**src/rtl/fusion_alu_pkg.sv**
```systemverilog
// Shared definitions for the Fusion-Core ALU sequenced blocks.
// Holds the datapath widths and the state encoding of the iterative rotate unit.
package fusion_alu_pkg;

    localparam int ALU_WIDTH   = 32;
    localparam int ALU_SHAMT_W = 5;

    typedef enum logic [1:0] {
        IDLE = 2'd0,
        ROT  = 2'd1,
        DONE = 2'd2
    } rotl_state_t;

endpackage

```
**src/rtl/rotl_step_32.sv**
```systemverilog
// One rotate-left step with the matching count decrement: one bit per step,
// or four bits per step while at least four remain when ROTL_STEP4_EN is defined.
module rotl_step_32
    import fusion_alu_pkg::*;
(
    input  logic [ALU_WIDTH-1:0]   data,
    input  logic [ALU_SHAMT_W-1:0] cnt,
    output logic [ALU_WIDTH-1:0]   rot,
    output logic [ALU_SHAMT_W-1:0] cnt_next
);

    always_comb begin
        rot      = {data[ALU_WIDTH-2:0], data[ALU_WIDTH-1]};
        cnt_next = cnt - 5'd1;
`ifdef ROTL_STEP4_EN
        if (cnt >= 5'd4) begin
            rot      = {data[ALU_WIDTH-5:0], data[ALU_WIDTH-1:ALU_WIDTH-4]};
            cnt_next = cnt - 5'd4;
        end
`endif
    end

endmodule

```
**src/rtl/rotate_left_iter_32.sv**
```systemverilog
// Multi-cycle rotate-left unit: rotates the captured operand until the amount is
// consumed, then latches the result and pulses done. Fast stepping under ROTL_STEP4_EN.
module rotate_left_iter_32
    import fusion_alu_pkg::*;
#(
    parameter int WIDTH = ALU_WIDTH,
    parameter int CNT_W = ALU_SHAMT_W
) (
    input  logic             clk,
    input  logic             rst,
    input  logic             start,
    input  logic [WIDTH-1:0] a,
    input  logic [CNT_W-1:0] amount,
    output logic [WIDTH-1:0] out,
    output logic             busy,
    output logic             done
);

    rotl_state_t      state;
    logic [WIDTH-1:0] work;
    logic [CNT_W-1:0] cnt;
    logic [WIDTH-1:0] step_rot;
    logic [CNT_W-1:0] step_cnt;

    rotl_step_32 u_step (
        .data     (work),
        .cnt      (cnt),
        .rot      (step_rot),
        .cnt_next (step_cnt)
    );

    always_ff @(posedge clk or posedge rst) begin
        if (rst) begin
            state <= IDLE;
            work  <= '0;
            cnt   <= '0;
            out   <= '0;
            busy  <= 1'b0;
            done  <= 1'b0;
        end else begin
            case (state)
                IDLE: begin
                    done <= 1'b0;
                    if (start) begin
                        work <= a;
                        busy <= 1'b1;
                        if (amount == '0) begin
                            // Nothing to rotate: the result is the operand itself.
                            state <= DONE;
                            out   <= a;
                            done  <= 1'b1;
                        end else begin
                            state <= ROT;
                            cnt   <= amount;
                        end
                    end
                end
                ROT: begin
                    work <= step_rot;
                    cnt  <= step_cnt;
                    if (step_cnt == '0) begin
                        state <= DONE;
                        out   <= step_rot;
                        done  <= 1'b1;
                    end
                end
                DONE: begin
                    state <= IDLE;
                    busy  <= 1'b0;
                    done  <= 1'b0;
                end
                default: begin
                    state <= IDLE;
                    busy  <= 1'b0;
                    done  <= 1'b0;
                end
            endcase
        end
    end

endmodule

```
**config.mk**
```make
export PLATFORM = asap7
export DESIGN_NAME = rotate_left_iter_32
export DESIGN_NICKNAME = d
export VERILOG_FILES = /design/src/rtl/fusion_alu_pkg.sv /design/src/rtl/rotl_step_32.sv /design/src/rtl/rotate_left_iter_32.sv
export SDC_FILE = /design/constraint.sdc
export NUM_CORES = 1
export LEC_CHECK = 0
export BUFFER_PORTS_ARGS = -buffer_cell BUFx4_ASAP7_75t_R
export CORE_UTILIZATION = 53
export CORNER = WC
export CTS_BUF_LIST = BUFx8_ASAP7_75t_R
export CTS_CLUSTER_DIAMETER = 25
export CTS_CLUSTER_SIZE = 40
export DETAILED_ROUTE_END_ITERATION = 10
export HOLD_SLACK_MARGIN = 6.0
export PLACE_DENSITY = 0.91
export SLEW_MARGIN = 20
export SYNTH_ARGS = -nofsm -noshare
export SYNTH_HDL_FRONTEND = slang
export SYNTH_HIERARCHICAL = 1
export SYNTH_MINIMUM_KEEP_SIZE = 0
export SYNTH_SLANG_ARGS = --single-unit
```
**constraint.sdc**
```tcl
# times in ps, capacitances in fF
create_clock -name clk -period 434 [get_ports clk]
set_input_delay 86.8 -clock clk [delete_from_list [all_inputs] [get_ports clk]]
set_output_delay 86.8 -clock clk [all_outputs]
set_load 3 [all_outputs]
```
After elaboration in Yosys (flattened, before gate mapping)
Index checks and enable logic that the tools add are counted.
W data, S select, Z words.
{"block": "word_totals", "register_bits": 73, "wordCells": 41, "out_inout_bits": 34, "in_bits": 40}
{"block": "op_classes", "n_addsub": 1, "mux": 19, "reduce_logical": 9, "eq_ne": 5, "n_bitwise": 1}
{"cell": "$mux W32", "n": 4}
{"cell": "$pmux W32 S2", "n": 2}
{"cell": "$logic_not A5 Y1", "n": 2}
{"cell": "$mux W5", "n": 2}
{"cell": "$pmux W5 S2", "n": 1}
{"cell": "$ne A2 B2 Y1 const B", "n": 4}
{"cell": "$mux W2", "n": 3}
{"cell": "$reduce_and A2 Y1", "n": 3}
{"cell": "$sub A5 B1 Y5 const B", "n": 1}
{"cell": "$mux W1", "n": 4}
{"cell": "$pmux W1 S2", "n": 2}
{"cell": "$pmux W2 S2", "n": 1}
{"cell": "$reduce_and A4 Y1", "n": 1}
{"cell": "$reduce_and A3 Y1", "n": 1}
{"cell": "$eq A2 B1 Y1 const B", "n": 1}
{"cell": "$logic_not A2 Y1", "n": 1}
{"cell": "$reduce_bool A2 Y1", "n": 1}
{"cell": "$not A1 Y1", "n": 1}

Logic depth before layout (Yosys ltp)
Gate-level depths: netlist of the first run.
{"block": "logic_depth", "ltp_word": 4, "mapped_depth": 8, "mapped_depth_nobuf": 7}

Cells and area by module
The synthesis of the first run kept the hierarchy.
{"module": "rotate_left_iter_32", "instances": 1, "cells_per_inst": 406, "seq_area_each_um2": 27.673, "area_each_um2": 56.993}
{"module": "rotl_step_32", "instances": 1, "cells_per_inst": 40, "seq_area_each_um2": 0.000, "area_each_um2": 3.280}

Least setup slack after synthesis of the first run
OpenSTA, ideal clock, no wires.
{"block": "synth_path", "path_kind": "register to register", "start": "reg cnt[0]", "end": "reg out[27]", "t_arrival_ps": 464.1, "path_stages_with_launch": 9, "slack_ps": -67.6, "n_path_buf": 1, "required_time_ps": 396.4, "synth_period_minus_slack_ps": 501.6, "cell_sequence": "DFFASRHQNx1 > INVx1 > OR4x1 > XNOR2x1 > OR5x1 > OR3x1 > BUFx2 > AND3x1 > AOI21x1"}
{"block": "synth_between", "elab_chain_cells": 4}
{"item": "start: declaration", "line_no": "rotate_left_iter_32.sv:21", "rtl": "logic [CNT_W-1:0] cnt;"}
{"item": "start signal: assignment", "line_no": "rotate_left_iter_32.sv:54", "rtl": "cnt <= amount;"}
{"item": "start signal: assignment", "line_no": "rotate_left_iter_32.sv:60", "rtl": "cnt <= step_cnt;"}
{"item": "$sub A5 B1 Y5", "line_no": "rotl_step_32.sv:14", "rtl": "cnt_next = cnt - 5'd1;"}
{"item": "net step_cnt[4]", "line_no": "rotate_left_iter_32.sv:23", "rtl": "logic [CNT_W-1:0] step_cnt;"}
{"item": "$logic_not A5 Y1", "line_no": "rotate_left_iter_32.sv:61", "rtl": "if (step_cnt == '0) begin"}
{"item": "$ne A2 B2 Y1 (no line)"}
{"item": "$reduce_and A4 Y1 (no line)"}
{"item": "end signal: assignment", "line_no": "rotate_left_iter_32.sv:63", "rtl": "out <= step_rot;"}
{"item": "end: declaration", "line_no": "rotate_left_iter_32.sv:14", "rtl": "output logic [WIDTH-1:0] out,"}
The timed path passes the listed nets, and every way through them passes these cells.
A chain may end at the register's enable or synchronous reset.

Final worst setup path of the first run
{"block": "layout_path", "start": "reg cnt[1]", "end": "reg out[29]"}
The elaborated chain is that of the path after synthesis.

==> results of run 1 <==
-- through the flow --
stage               instance area [sq um]  cells  worst slack (ps)
CTS                                 73.42    654            -57.05
global placement                    71.24    639            -43.85
detailed placement                  71.24    639            -55.21
floorplan                           63.51    518            -51.49
finish                              73.80    659            -59.33
global route                        73.80    659            -67.25
-- cells in the final DEF, fill, tap and decap left out, drive strengths merged --
master	Yosys	final
BUF	60	119
AOI21	98	98
INV	75	79
DFFASRHQN	73	73
TIEHI	1	73
AND3	68	68
AND2	34	34
OA21	11	11
OR4	5	5
NAND2	5	5
OR3	3	3
XNOR2	3	3
OR5	2	2
NOR2	2	2
OAI21	2	2
AO21	1	1
OR2	1	1
AND4	1	1
AO22	1	1
-- layer usage --
layer	routed length, um	global-route usage, %	vias up
M4	156	3.166	46
M6	0	0	0
M7	0	0	-
M3	605	18.95	327
M1	-	-	1593
M5	39	2.712	0
M2	408	21.09	2264
-- report_power, final --
group / leakage (nW) / internal, W / switching [W]
Combinational: 510 / 0.000272 / 0.000298
Sequential: 182 / 0.000287 / 0.0000463
Clock: 39.5 / 0.0000693 / 0.0000551
Total: 732 / 0.000629 / 0.000400
-- worst min-delay path by stage --
| stage | start | endpoint | slack, ps | cells past startpoint |
|---|---|---|---|---|
| final | rst | work[29]$_DFFE_PP0P_ | 48 | 2 |
| after global routing | rst | work[29]$_DFFE_PP0P_ | 47 | 2 |
| after CTS | rst | out[15]$_DFFE_PP0P_ | 48 | 2 |
| after detailed placement | work[7]$_DFFE_PP0P_ | work[7]$_DFFE_PP0P_ | 102 | 2 |
| after global placement | work[26]$_DFFE_PP0P_ | work[26]$_DFFE_PP0P_ | 102 | 2 |
| after floorplan | cnt[4]$_DFFE_PP0P_ | cnt[4]$_DFFE_PP0P_ | 100 | 2 |
-- cells by family (layout without fill, tap and decap cells) --
kind of cell	Yosys count	after routing	synth area share, %
compound gates	113	113	21.58
simple gates	121	121	17.92
other cells	1	73	0.07257
buf+inv	135	198	13.67
flops	73	73	45.91
xor+xnor	3	3	0.8466
-- flip-flops by register name (all words and copies together) (netlist names) --
register / flops
work: 32
cnt: 5
busy: 1
out: 32
done: 1
state: 2
-- timing repair --
action                     in CTS  in global routing
setup buffers                   0                  4
pin swaps                       1                  1
cloned                          0                  1
setup endpoints to repair      33                 33
hold endpoints to repair        0                  0
gates resized for setup         1                  1
-- area by class of cell --
class | instances | share of cell area (%)
inverters | 75 | 4.563
clock inverters | 4 | 0.3358
well taps | 78 | 3.082
multi-input cells | 237 | 32.97
repair buffers | 108 | 14.62
clock buffers | 11 | 2.608
flip-flops and latches | 73 | 37.49
tie cells | 73 | 4.326
==> flow_summary.json, run 1 <==
{
  "outcome": "complete, but fails checks",
  "violations_in_the_final_reports": "setup timing",
  "final_number_of_hold_violating_endpoints": 0,
  "seqCellArea_sq_um": 27.67,
  "drt_iter0_drc": 124,
  "vias_cell": 6.419,
  "num-fill-cells": 522,
  "finalSetupTns_ps": -1767,
  "postSynthAreaPerCell_sq_um": 0.1351,
  "synth_area_leader_cell": "DFFASRHQNx1_ASAP7_75t_R",
  "holdBufCountCts": 0,
  "tritoncts": "built",
  "post-synth-top-count-cell": "AOI21x1_ASAP7_75t_R",
  "power_leakage_nw": 731.8,
  "grt_first_pass_wirelength_mm": 1.971,
  "timing.critical_path.slowest_cell_delay_ps": 88,
  "antennaDiodeCount": 0,
  "drt_drc_violations_left": 0,
  "crit-reg2reg-capture": "out[29]$_DFFE_PP0P_",
  "reg2regPathDepth": 8,
  "final_min_period_over_clock_period_pct": 113.7,
  "fin_util_pct": 65.89,
  "gr-usage-all-layers_pct": 9.347,
  "cp.depth": 8,
  "max_clock_freq_ghz": 2.027,
  "yosys-top-cells-area": "DFFASRHQNx1_ASAP7_75t_R 46%, AOI21x1_ASAP7_75t_R 19%, AND3x1_ASAP7_75t_R 9.9%, BUFx2_ASAP7_75t_R 6.8%, INVx1_ASAP7_75t_R 5.4%",
  "post_synthesis_sequential_area_ratio_pct": 45.91,
  "worstPathCellList": "INVx2 > OR4x1 > XNOR2x1 > OR5x1 > OR3x2 > BUFx6f > AND3x1 > AOI21x1",
  "ys.flop_type": "DFFASRHQNx1_ASAP7_75t_R",
  "timing_worst_slew_pin_value_ps": 189.7,
  "numCtsBuffers": 9,
  "ioPinCount": 74,
  "slowest_cell_on_the_critical_path": "DFFASRHQNx1_ASAP7_75t_R",
  "io_buffers": 73,
  "reg2reg_slack_ps": -59,
  "ctsRootBufferMaster": "BUFx8_ASAP7_75t_R",
  "die_area_sq_um": 160.4,
  "synthesis_warnings": 33,
  "synth.ff_latch_count": 73,
  "floorplan.initialDensity_pct": 53.81,
  "source_of_the_worst_register_to_register_timing_path": "cnt[1]$_DFFE_PP0P_",
  "clock_tree_buf_depth": 2,
  "worst_clock_skew_ps": 3.871,
  "synth.cell_area_sq_um": 60.27,
  "hpwlAfterDp_um": 863.8,
  "worst_ir_drop_vdd_v": 0.006295,
  "final_wl_mm": 1.209,
  "detail-route-antenna-nets": 0,
  "fp.dieW_um": 12.66,
  "worst_hold_path_type": "primary input to asynchronous set/reset pin",
  "critical_path.endpoint": "out[29]$_DFFE_PP0P_",
  "netlist.area_leader.share_pct": 45.91,
  "final.min_clock_period_ps": 493.3,
  "post_synth_most_frequent_cells": "98 x AOI21x1_ASAP7_75t_R, 75 x INVx1_ASAP7_75t_R, 73 x DFFASRHQNx1_ASAP7_75t_R, 68 x AND3x1_ASAP7_75t_R, 56 x BUFx2_ASAP7_75t_R",
  "critical_path_end_type": "register",
  "criticalPathCategory": "register to register",
  "post_synth_inst_count": 446,
  "path_max_fanout": 12,
  "postLayoutSetupSlackWorst_ps": -59.33,
  "die-height_um": 12.66,
  "multi_input_area_sq_um": 24.33,
  "yosys.cell_types.count": 24,
  "final.hold.worst_slack_ps": 48.05,
  "worstPathRequired_ps": 478,
  "synth-async-reset-ratio_pct": 100.0,
  "p_per_area_mw_per_mm2": 13940,
  "maxCapViolations": 0,
  "maximum_number_of_pins_on_one_net_before_global_route_repair": 38,
  "final_net_count": 617,
  "timing_max_transition_violations_final": 0,
  "crit_path_start": "cnt[1]$_DFFE_PP0P_",
  "worst_skew_pair.late_latency_ps": 75,
  "cp.arrival_ps": 537,
  "routed-via-count": 4230,
  "gp_routability_congestion": 0.5358,
  "design.core.area_sq_um": 112.0,
  "path_clk_slew_ps": 23,
  "grt_overflow": 0,
  "htree_levels": 3,
  "routedWlPerCell_um": 1.835,
  "kind_of_cell_with_the_highest_combined_delay_on_the_critical_path": "simple AND/OR/NAND/NOR gates",
  "via_count_of_the_first_global_routing_pass": 4121,
  "numClockSinks": 73,
  "report.final.setup_viol": 33,
  "critPathBufInv": 2,
  "grt_setup_unrepaired": "yes",
  "power_w": 0.001029,
  "startpoint_type": "register",
  "max-slew-margin-rel_pct": 40.72,
  "drive_gt1_share_pct": 30.29,
  "drtPass1Iterations": 3,
  "rows": 39,
  "area_growth_syn_to_layout_pct": 22.45
}
No activity file was read; power rests on OpenSTA's default activity.
==> inputs of run 2 (changes only) <==
--- a/config.mk
+++ b/config.mk
@@ -14,6 +14,7 @@
 export DETAILED_ROUTE_END_ITERATION = 10
 export HOLD_SLACK_MARGIN = 6.0
 export PLACE_DENSITY = 0.91
+export SETUP_SLACK_MARGIN = 20.0
 export SLEW_MARGIN = 20
 export SYNTH_ARGS = -nofsm -noshare
 export SYNTH_HDL_FRONTEND = slang
==> run 2 against run 1 <==
Compared with the run above:
- the run still ends with setup timing unresolved
- core utilization rose by 0.25 points
- non-clock buffer count up 5
- highest routed layer unchanged
- clock power barely moved
- register-to-register slack lost 5 ps
- combinational power increased by 1%
- count of clock-buffer cells in the layout fell by 2
==> flow_summary.json, run 2 (same netlist as run 1, synthesis figures left out) <==
{
  "outcome": "complete, but fails checks",
  "violations_in_the_final_reports": "setup timing",
  "final.min_clock_period_ps": 497.9,
  "ctsRootBufferMaster": "BUFx8_ASAP7_75t_R",
  "power_leakage_nw": 735.4,
  "gr-usage-all-layers_pct": 9.368,
  "reg2reg_slack_ps": -64,
  "routedWlPerCell_um": 1.805,
  "htree_levels": 3,
  "hpwlAfterDp_um": 878.7,
  "max_clock_freq_ghz": 2.008,
  "floorplan.initialDensity_pct": 53.81,
  "grt_setup_unrepaired": "yes",
  "multi_input_area_sq_um": 24.33,
  "drt_drc_violations_left": 0,
  "clock_tree_buf_depth": 2,
  "crit_path_start": "cnt[1]$_DFFE_PP0P_",
  "io_buffers": 73,
  "postLayoutSetupSlackWorst_ps": -63.91,
  "ioPinCount": 74,
  "slowest_cell_on_the_critical_path": "DFFASRHQNx1_ASAP7_75t_R",
  "source_of_the_worst_register_to_register_timing_path": "cnt[1]$_DFFE_PP0P_",
  "m4_length_um": 142,
  "grt_first_pass_wirelength_mm": 1.997,
  "maximum_number_of_pins_on_one_net_before_global_route_repair": 36,
  "worst_hold_path_type": "primary input to register",
  "power_frac_seq_pct": 32.2,
  "seqCellArea_sq_um": 27.67,
  "detail_route.wirelength.m2_um": 418,
  "vias_cell": 6.589,
  "most_common_cell_after_layout_fill_and_taps_aside": "AOI21x1_ASAP7_75t_R",
  "final_wl_mm": 1.200,
  "num-fill-cells": 521,
  "timing_worst_slew_pin_value_ps": 161.7,
  "grt.m3_usage_pct": 19.26,
  "timing_max_transition_violations_final": 0,
  "timing.critical_path.slowest_cell_delay_ps": 88,
  "netSwitchingFraction_pct": 39.51,
  "power_w": 0.001032,
  "die-height_um": 12.66,
  "criticalPathCategory": "register to register",
  "grt.busiest_layer": "M2",
  "final_min_period_over_clock_period_pct": 114.7,
  "cp.arrival_ps": 542,
  "design.core.area_sq_um": 112.0,
  "clockPowerShare_pct": 11.8,
  "routed-via-count": 4382,
  "power.share.combinational_pct": 56.0,
  "critical_path.endpoint": "out[13]$_DFFE_PP0P_",
  "biggestRegsByFlops": "out: 32 flops, work: 32 flops, cnt: 5 flops",
  "report.final.setup_viol": 35,
  "switching_power_w": 0.0004076,
  "reg2regPathDepth": 8,
  "worst_ir_drop_vdd_v": 0.006166,
  "final_net_count": 622,
  "most_frequent_cells_in_the_layout": "98 x AOI21x1_ASAP7_75t_R, 73 x DFFASRHQNx1_ASAP7_75t_R, 73 x TIEHIx1_ASAP7_75t_R, 73 x BUFx4_ASAP7_75t_R, 72 x INVx1_ASAP7_75t_R",
  "via_count_of_the_first_global_routing_pass": 4180,
  "max-slew-margin-rel_pct": 49.46,
  "detail-route-antenna-nets": 0,
  "use_m4_pct": 3.239,
  "final_number_of_hold_violating_endpoints": 0,
  "number_of_cells_after_detailed_placement": 643,
  "rows": 39,
  "worst_skew_pair.late_latency_ps": 76,
  "die_area_sq_um": 160.4,
  "area_growth_syn_to_layout_pct": 22.91,
  "gp_routability_congestion": 0.5377,
  "fin_util_pct": 66.13,
  "antennaDiodeCount": 0,
  "drt_iter0_drc": 126,
  "global_route.usage.m2_pct": 20.97,
  "worst_clock_skew_ps": 4.381,
  "path_max_fanout": 17,
  "maxCapViolations": 0,
  "crit-reg2reg-capture": "out[13]$_DFFE_PP0P_",
  "path_clk_slew_ps": 25,
  "p_per_area_mw_per_mm2": 13930,
  "internal-power_w": 0.0006234,
  "worstPathCellList": "INVx2 > OR4x1 > XNOR2x1 > OR5x1 > OR3x2 > BUFx6f > AND3x1 > AOI21x1",
  "numCtsBuffers": 9,
  "fp.dieW_um": 12.66,
  "numClockSinks": 73,
  "dpl_worst_slack_ps": -56.04,
  "startpoint_type": "register",
  "final.hold.worst_slack_ps": 60.80,
  "finalNonFillerCells": 665,
  "grt_overflow": 0,
  "detailroute.wirelength.m3_um": 611,
  "critical_path_end_type": "register",
  "drtPass1Iterations": 3,
  "tritoncts": "built",
  "drive_gt1_share_pct": 31.01,
  "worstPathRequired_ps": 478
}
## run 2: critical path, delay by kind of cell (launching register included)
kind / cells / cell delay [ps]
AOI/OAI and AO/OA: 1 / 19
buffers and inverters: 2 / 65
DFF: 1 / 88
and+or+nand+nor: 4 / 250
xor gates and xnor gates: 1 / 40
## run 2: power by group through the flow
stage / clock, W / combinational [W] / sequential (W)
3_5_place_dp: 0 / 0.000566 / 0.000336
3_3_place_gp: 0 / 0.000555 / 0.000334
6_report: 0.000122 / 0.000578 / 0.000333
4_1_cts: 0.000122 / 0.000573 / 0.000333
5_1_grt: 0.000127 / 0.000604 / 0.000338
2_1_floorplan: 0 / 0.000477 / 0.000327
## run 2: layout make-up
class | count | area share (%)
Clock inverter | 7 | 0.7676
Timing Repair Buffer | 113 | 15.00
Clock buffer | 9 | 2.126
Multi-Input combinational cell | 237 | 32.85
Inverter | 75 | 4.527
Tap cell | 78 | 3.070
Tie cell | 73 | 4.310
Sequential cell | 73 | 37.35
## run 2: what timing repair did
| action | in CTS | in global routing |
|---|---|---|
| gates resized for setup | 4 | 0 |
| setup endpoints to repair | 33 | 51 |
| pin swaps | 1 | 0 |
| hold buffers | 0 | 0 |
| setup buffers | 2 | 4 |
## run 2: worst min path at each step
stage / start / endpoint / slack, ps / cells after the start
finish: a[13] / work[13]$_DFFE_PP0P_ / 61 / 3
global placement: work[27]$_DFFE_PP0P_ / work[27]$_DFFE_PP0P_ / 102 / 2
CTS: a[27] / work[27]$_DFFE_PP0P_ / 60 / 3
detailed placement: work[0]$_DFFE_PP0P_ / work[0]$_DFFE_PP0P_ / 102 / 2
global route: a[27] / out[27]$_DFFE_PP0P_ / 58 / 3
floorplan: cnt[4]$_DFFE_PP0P_ / cnt[4]$_DFFE_PP0P_ / 100 / 2
## run 2: through the flow
| step | cell area (sq um) | setup TNS, ps |
|---|---|---|
| final | 74.08 | -1908 |
| after global routing | 74.08 | -2204 |
| after CTS | 73.77 | -1694 |
| after detailed placement | 71.37 | -1739 |
| after global placement | 71.37 | -1454 |
| after floorplan | 63.53 | -1518 |
## run 2: layer usage
metal / vias up / share of wire (%)
M7: - / 0
M6: 0 / 0
M5: 0 / 2.3
M4: 43 / 12
M3: 356 / 51
M2: 2378 / 35
M1: 1605 / -
==> inputs of run 3 (changes only) <==
--- a/config.mk
+++ b/config.mk
@@ -6,14 +6,14 @@
 export NUM_CORES = 1
 export LEC_CHECK = 0
 export BUFFER_PORTS_ARGS = -buffer_cell BUFx4_ASAP7_75t_R
-export CORE_UTILIZATION = 53
+export CORE_UTILIZATION = 50
 export CORNER = WC
 export CTS_BUF_LIST = BUFx8_ASAP7_75t_R
 export CTS_CLUSTER_DIAMETER = 25
 export CTS_CLUSTER_SIZE = 40
 export DETAILED_ROUTE_END_ITERATION = 10
 export HOLD_SLACK_MARGIN = 6.0
-export PLACE_DENSITY = 0.91
+export PLACE_DENSITY = 0.87
 export SETUP_SLACK_MARGIN = 20.0
 export SLEW_MARGIN = 20
 export SYNTH_ARGS = -nofsm -noshare
==> run 3 against run 2 <==
Compared with the run above:
- the flow still finishes with violations (setup timing)
- wire length decreased by 2.4%
- maximum frequency rose by 2.0%
- sequential cell count is the same
- cell count is 0.30% lower
- critical path type unchanged
- critical endpoint is now out[28]$_DFFE_PP0P_
- highest routed layer unchanged
==> flow_summary.json, run 3 (same netlist as run 1, synthesis figures left out) <==
{
  "final_net_count": 619,
  "timing_worst_slew_pin_value_ps": 147.4,
  "outcome": "complete, but fails checks",
  "detail-route-antenna-nets": 0,
  "rows": 40,
  "worst_hold_path_type": "primary input to asynchronous set/reset pin",
  "criticalPathCategory": "register to register",
  "max-slew-margin-rel_pct": 53.95,
  "drive_gt1_share_pct": 30.36,
  "path_clk_slew_ps": 22,
  "worstPathRequired_ps": 479,
  "via_count_of_the_first_global_routing_pass": 4110,
  "io_buffers": 73,
  "startpoint_type": "register",
  "final_min_period_over_clock_period_pct": 112.4,
  "power_leakage_nw": 726.8,
  "worst_skew_pair.late_latency_ps": 75,
  "routedWlPerCell_um": 1.766,
  "postLayoutSetupSlackWorst_ps": -53.95,
  "cp.arrival_ps": 533,
  "crit_path_start": "cnt[1]$_DFFE_PP0P_",
  "routed-via-count": 4267,
  "final_wl_mm": 1.171,
  "numClockSinks": 73,
  "grt_setup_unrepaired": "yes",
  "cp.depth": 8,
  "clockPowerShare_pct": 11.6,
  "worst_ir_drop_vdd_v": 0.006311,
  "most_common_cell_after_layout_fill_and_taps_aside": "AOI21x1_ASAP7_75t_R",
  "final.min_clock_period_ps": 487.9,
  "die_area_sq_um": 168.5,
  "internal-power_w": 0.0006205,
  "tritoncts": "built",
  "critical_path.endpoint": "out[28]$_DFFE_PP0P_",
  "worstPathCellList": "INVx2 > OR4x1 > XNOR2x1 > OR5x1 > OR3x2 > BUFx6f > AND3x1 > AOI21x1",
  "numCtsBuffers": 9,
  "maximum_number_of_pins_on_one_net_before_global_route_repair": 32,
  "floorplan.initialDensity_pct": 51.16,
  "num-fill-cells": 577,
  "area_growth_syn_to_layout_pct": 22.33,
  "max_clock_freq_ghz": 2.049,
  "kind_of_cell_with_the_highest_combined_delay_on_the_critical_path": "simple AND/OR/NAND/NOR gates",
  "hpwlAfterDp_um": 879.2,
  "die-height_um": 12.98,
  "clock_tree_buf_depth": 2,
  "ctsRootBufferMaster": "BUFx8_ASAP7_75t_R",
  "drt_iter0_drc": 60,
  "holdBufCountCts": 0,
  "netSwitchingFraction_pct": 38.98,
  "critPathBufInv": 2,
  "reg2reg_slack_ps": -54,
  "critical_path_end_type": "register",
  "drt_drc_violations_left": 0,
  "timing.critical_path.slowest_cell_delay_ps": 86,
  "fp.dieW_um": 12.98,
  "vias_cell": 6.436,
  "switching_power_w": 0.0003969,
  "ioPinCount": 74,
  "grt_overflow": 0,
  "reg2regPathDepth": 8,
  "crit-reg2reg-capture": "out[28]$_DFFE_PP0P_",
  "violations_in_the_final_reports": "setup timing",
  "biggestRegsByFlops": "out: 32 flops, work: 32 flops, cnt: 5 flops",
  "source_of_the_worst_register_to_register_timing_path": "cnt[1]$_DFFE_PP0P_",
  "power_frac_seq_pct": 32.8,
  "grt_first_pass_wirelength_mm": 1.902,
  "worst_clock_skew_ps": 3.848,
  "slowest_cell_on_the_critical_path": "DFFASRHQNx1_ASAP7_75t_R",
  "final_number_of_hold_violating_endpoints": 0,
  "gr-usage-all-layers_pct": 8.814,
  "p_per_area_mw_per_mm2": 13810,
  "fin_util_pct": 62.59,
  "path_max_fanout": 18,
  "final.hold.worst_slack_ps": 55.30,
  "most_frequent_cells_in_the_layout": "98 x AOI21x1_ASAP7_75t_R, 73 x INVx1_ASAP7_75t_R, 73 x DFFASRHQNx1_ASAP7_75t_R, 73 x TIEHIx1_ASAP7_75t_R, 73 x BUFx4_ASAP7_75t_R",
  "htree_levels": 3,
  "power.share.combinational_pct": 55.6,
  "maxCapViolations": 0,
  "antennaDiodeCount": 0,
  "timing_max_transition_violations_final": 0,
  "gp_routability_congestion": 0.5531,
  "drtPass1Iterations": 4,
  "report.final.setup_viol": 33,
  "design.core.area_sq_um": 117.8
}
-- run 3: cell count changes in the layout (fill, tap and decap cells not counted), sizes merged --
cell | previous run | this run
BUF | 122 | 120
INV | 82 | 80
-- run 3: per-layer routing --
layer / up-vias / part of all wire, % / wire length, um / GRT usage, %
M7: - / 0 / 0 / 0
M6: 0 / 0 / 0 / 0
M5: 0 / 3.0 / 35 / 2.472
M4: 52 / 11 / 125 / 2.728
M3: 297 / 52 / 607 / 18.91
M2: 2320 / 34 / 402 / 18.97
M1: 1598 / - / - / -
-- run 3: power by group through the flow --
stage               logic (W)  registers (W)  clock network, W
floorplan            0.000477       0.000327                 0
global placement     0.000552       0.000334                 0
detailed placement   0.000564       0.000335                 0
CTS                  0.000567       0.000333          0.000119
global route         0.000594       0.000338          0.000125
finish               0.000566       0.000334          0.000118
-- run 3: worst min path at each step --
stage / from / endpoint / slack, ps / cells past startpoint
after floorplan: cnt[4]$_DFFE_PP0P_ / cnt[4]$_DFFE_PP0P_ / 100 / 2
final: rst / out[19]$_DFFE_PP0P_ / 55 / 2
after detailed placement: work[16]$_DFFE_PP0P_ / work[16]$_DFFE_PP0P_ / 103 / 2
after CTS: rst / out[18]$_DFFE_PP0P_ / 58 / 2
after global placement: work[16]$_DFFE_PP0P_ / work[16]$_DFFE_PP0P_ / 102 / 2
after global routing: rst / out[22]$_DFFE_PP0P_ / 58 / 2
-- run 3: worst register-to-register path, stage delays in order (launching register included) --
cell,delay (ps)
DFFASRHQNx1_ASAP7_75t_R,86
INVx2_ASAP7_75t_R,20
OR4x1_ASAP7_75t_R,67
XNOR2x1_ASAP7_75t_R,38
OR5x1_ASAP7_75t_R,76
OR3x2_ASAP7_75t_R,69
BUFx6f_ASAP7_75t_R,45
AND3x1_ASAP7_75t_R,37
AOI21x1_ASAP7_75t_R,19
-- run 3: layout make-up --
cell class,count,area (sq um),area share (%)
Sequential cell,73,27.67,37.53
Multi-Input combinational cell,237,24.33,33.00
Timing Repair Buffer,110,10.80,14.65
Inverter,75,3.353,4.548
Tie cell,73,3.193,4.331
Tap cell,80,2.333,3.164
Clock buffer,10,1.750,2.373
Clock inverter,5,0.2916,0.3955
-- run 3: per-stage QoR --
stage	power [W]	std cells	setup TNS, ps	worst slack (ps)	area (sq um)
after floorplan	0.0008039	518	-1518	-51.49	63.53
after global placement	0.0008865	645	-1380	-44.27	71.43
after detailed placement	0.0008990	645	-1521	-49.92	71.43
after CTS	0.001018	662	-1559	-51.88	73.61
after global routing	0.001057	663	-1883	-63.38	73.73
final	0.001018	663	-1603	-53.95	73.73
-- run 3: what timing repair did --
action,in CTS,in global routing
pin swaps,0,1
gates cloned,1,0
gates resized for setup,0,2
setup buffers,1,1
setup endpoints to repair,33,34
hold endpoints to repair,0,0
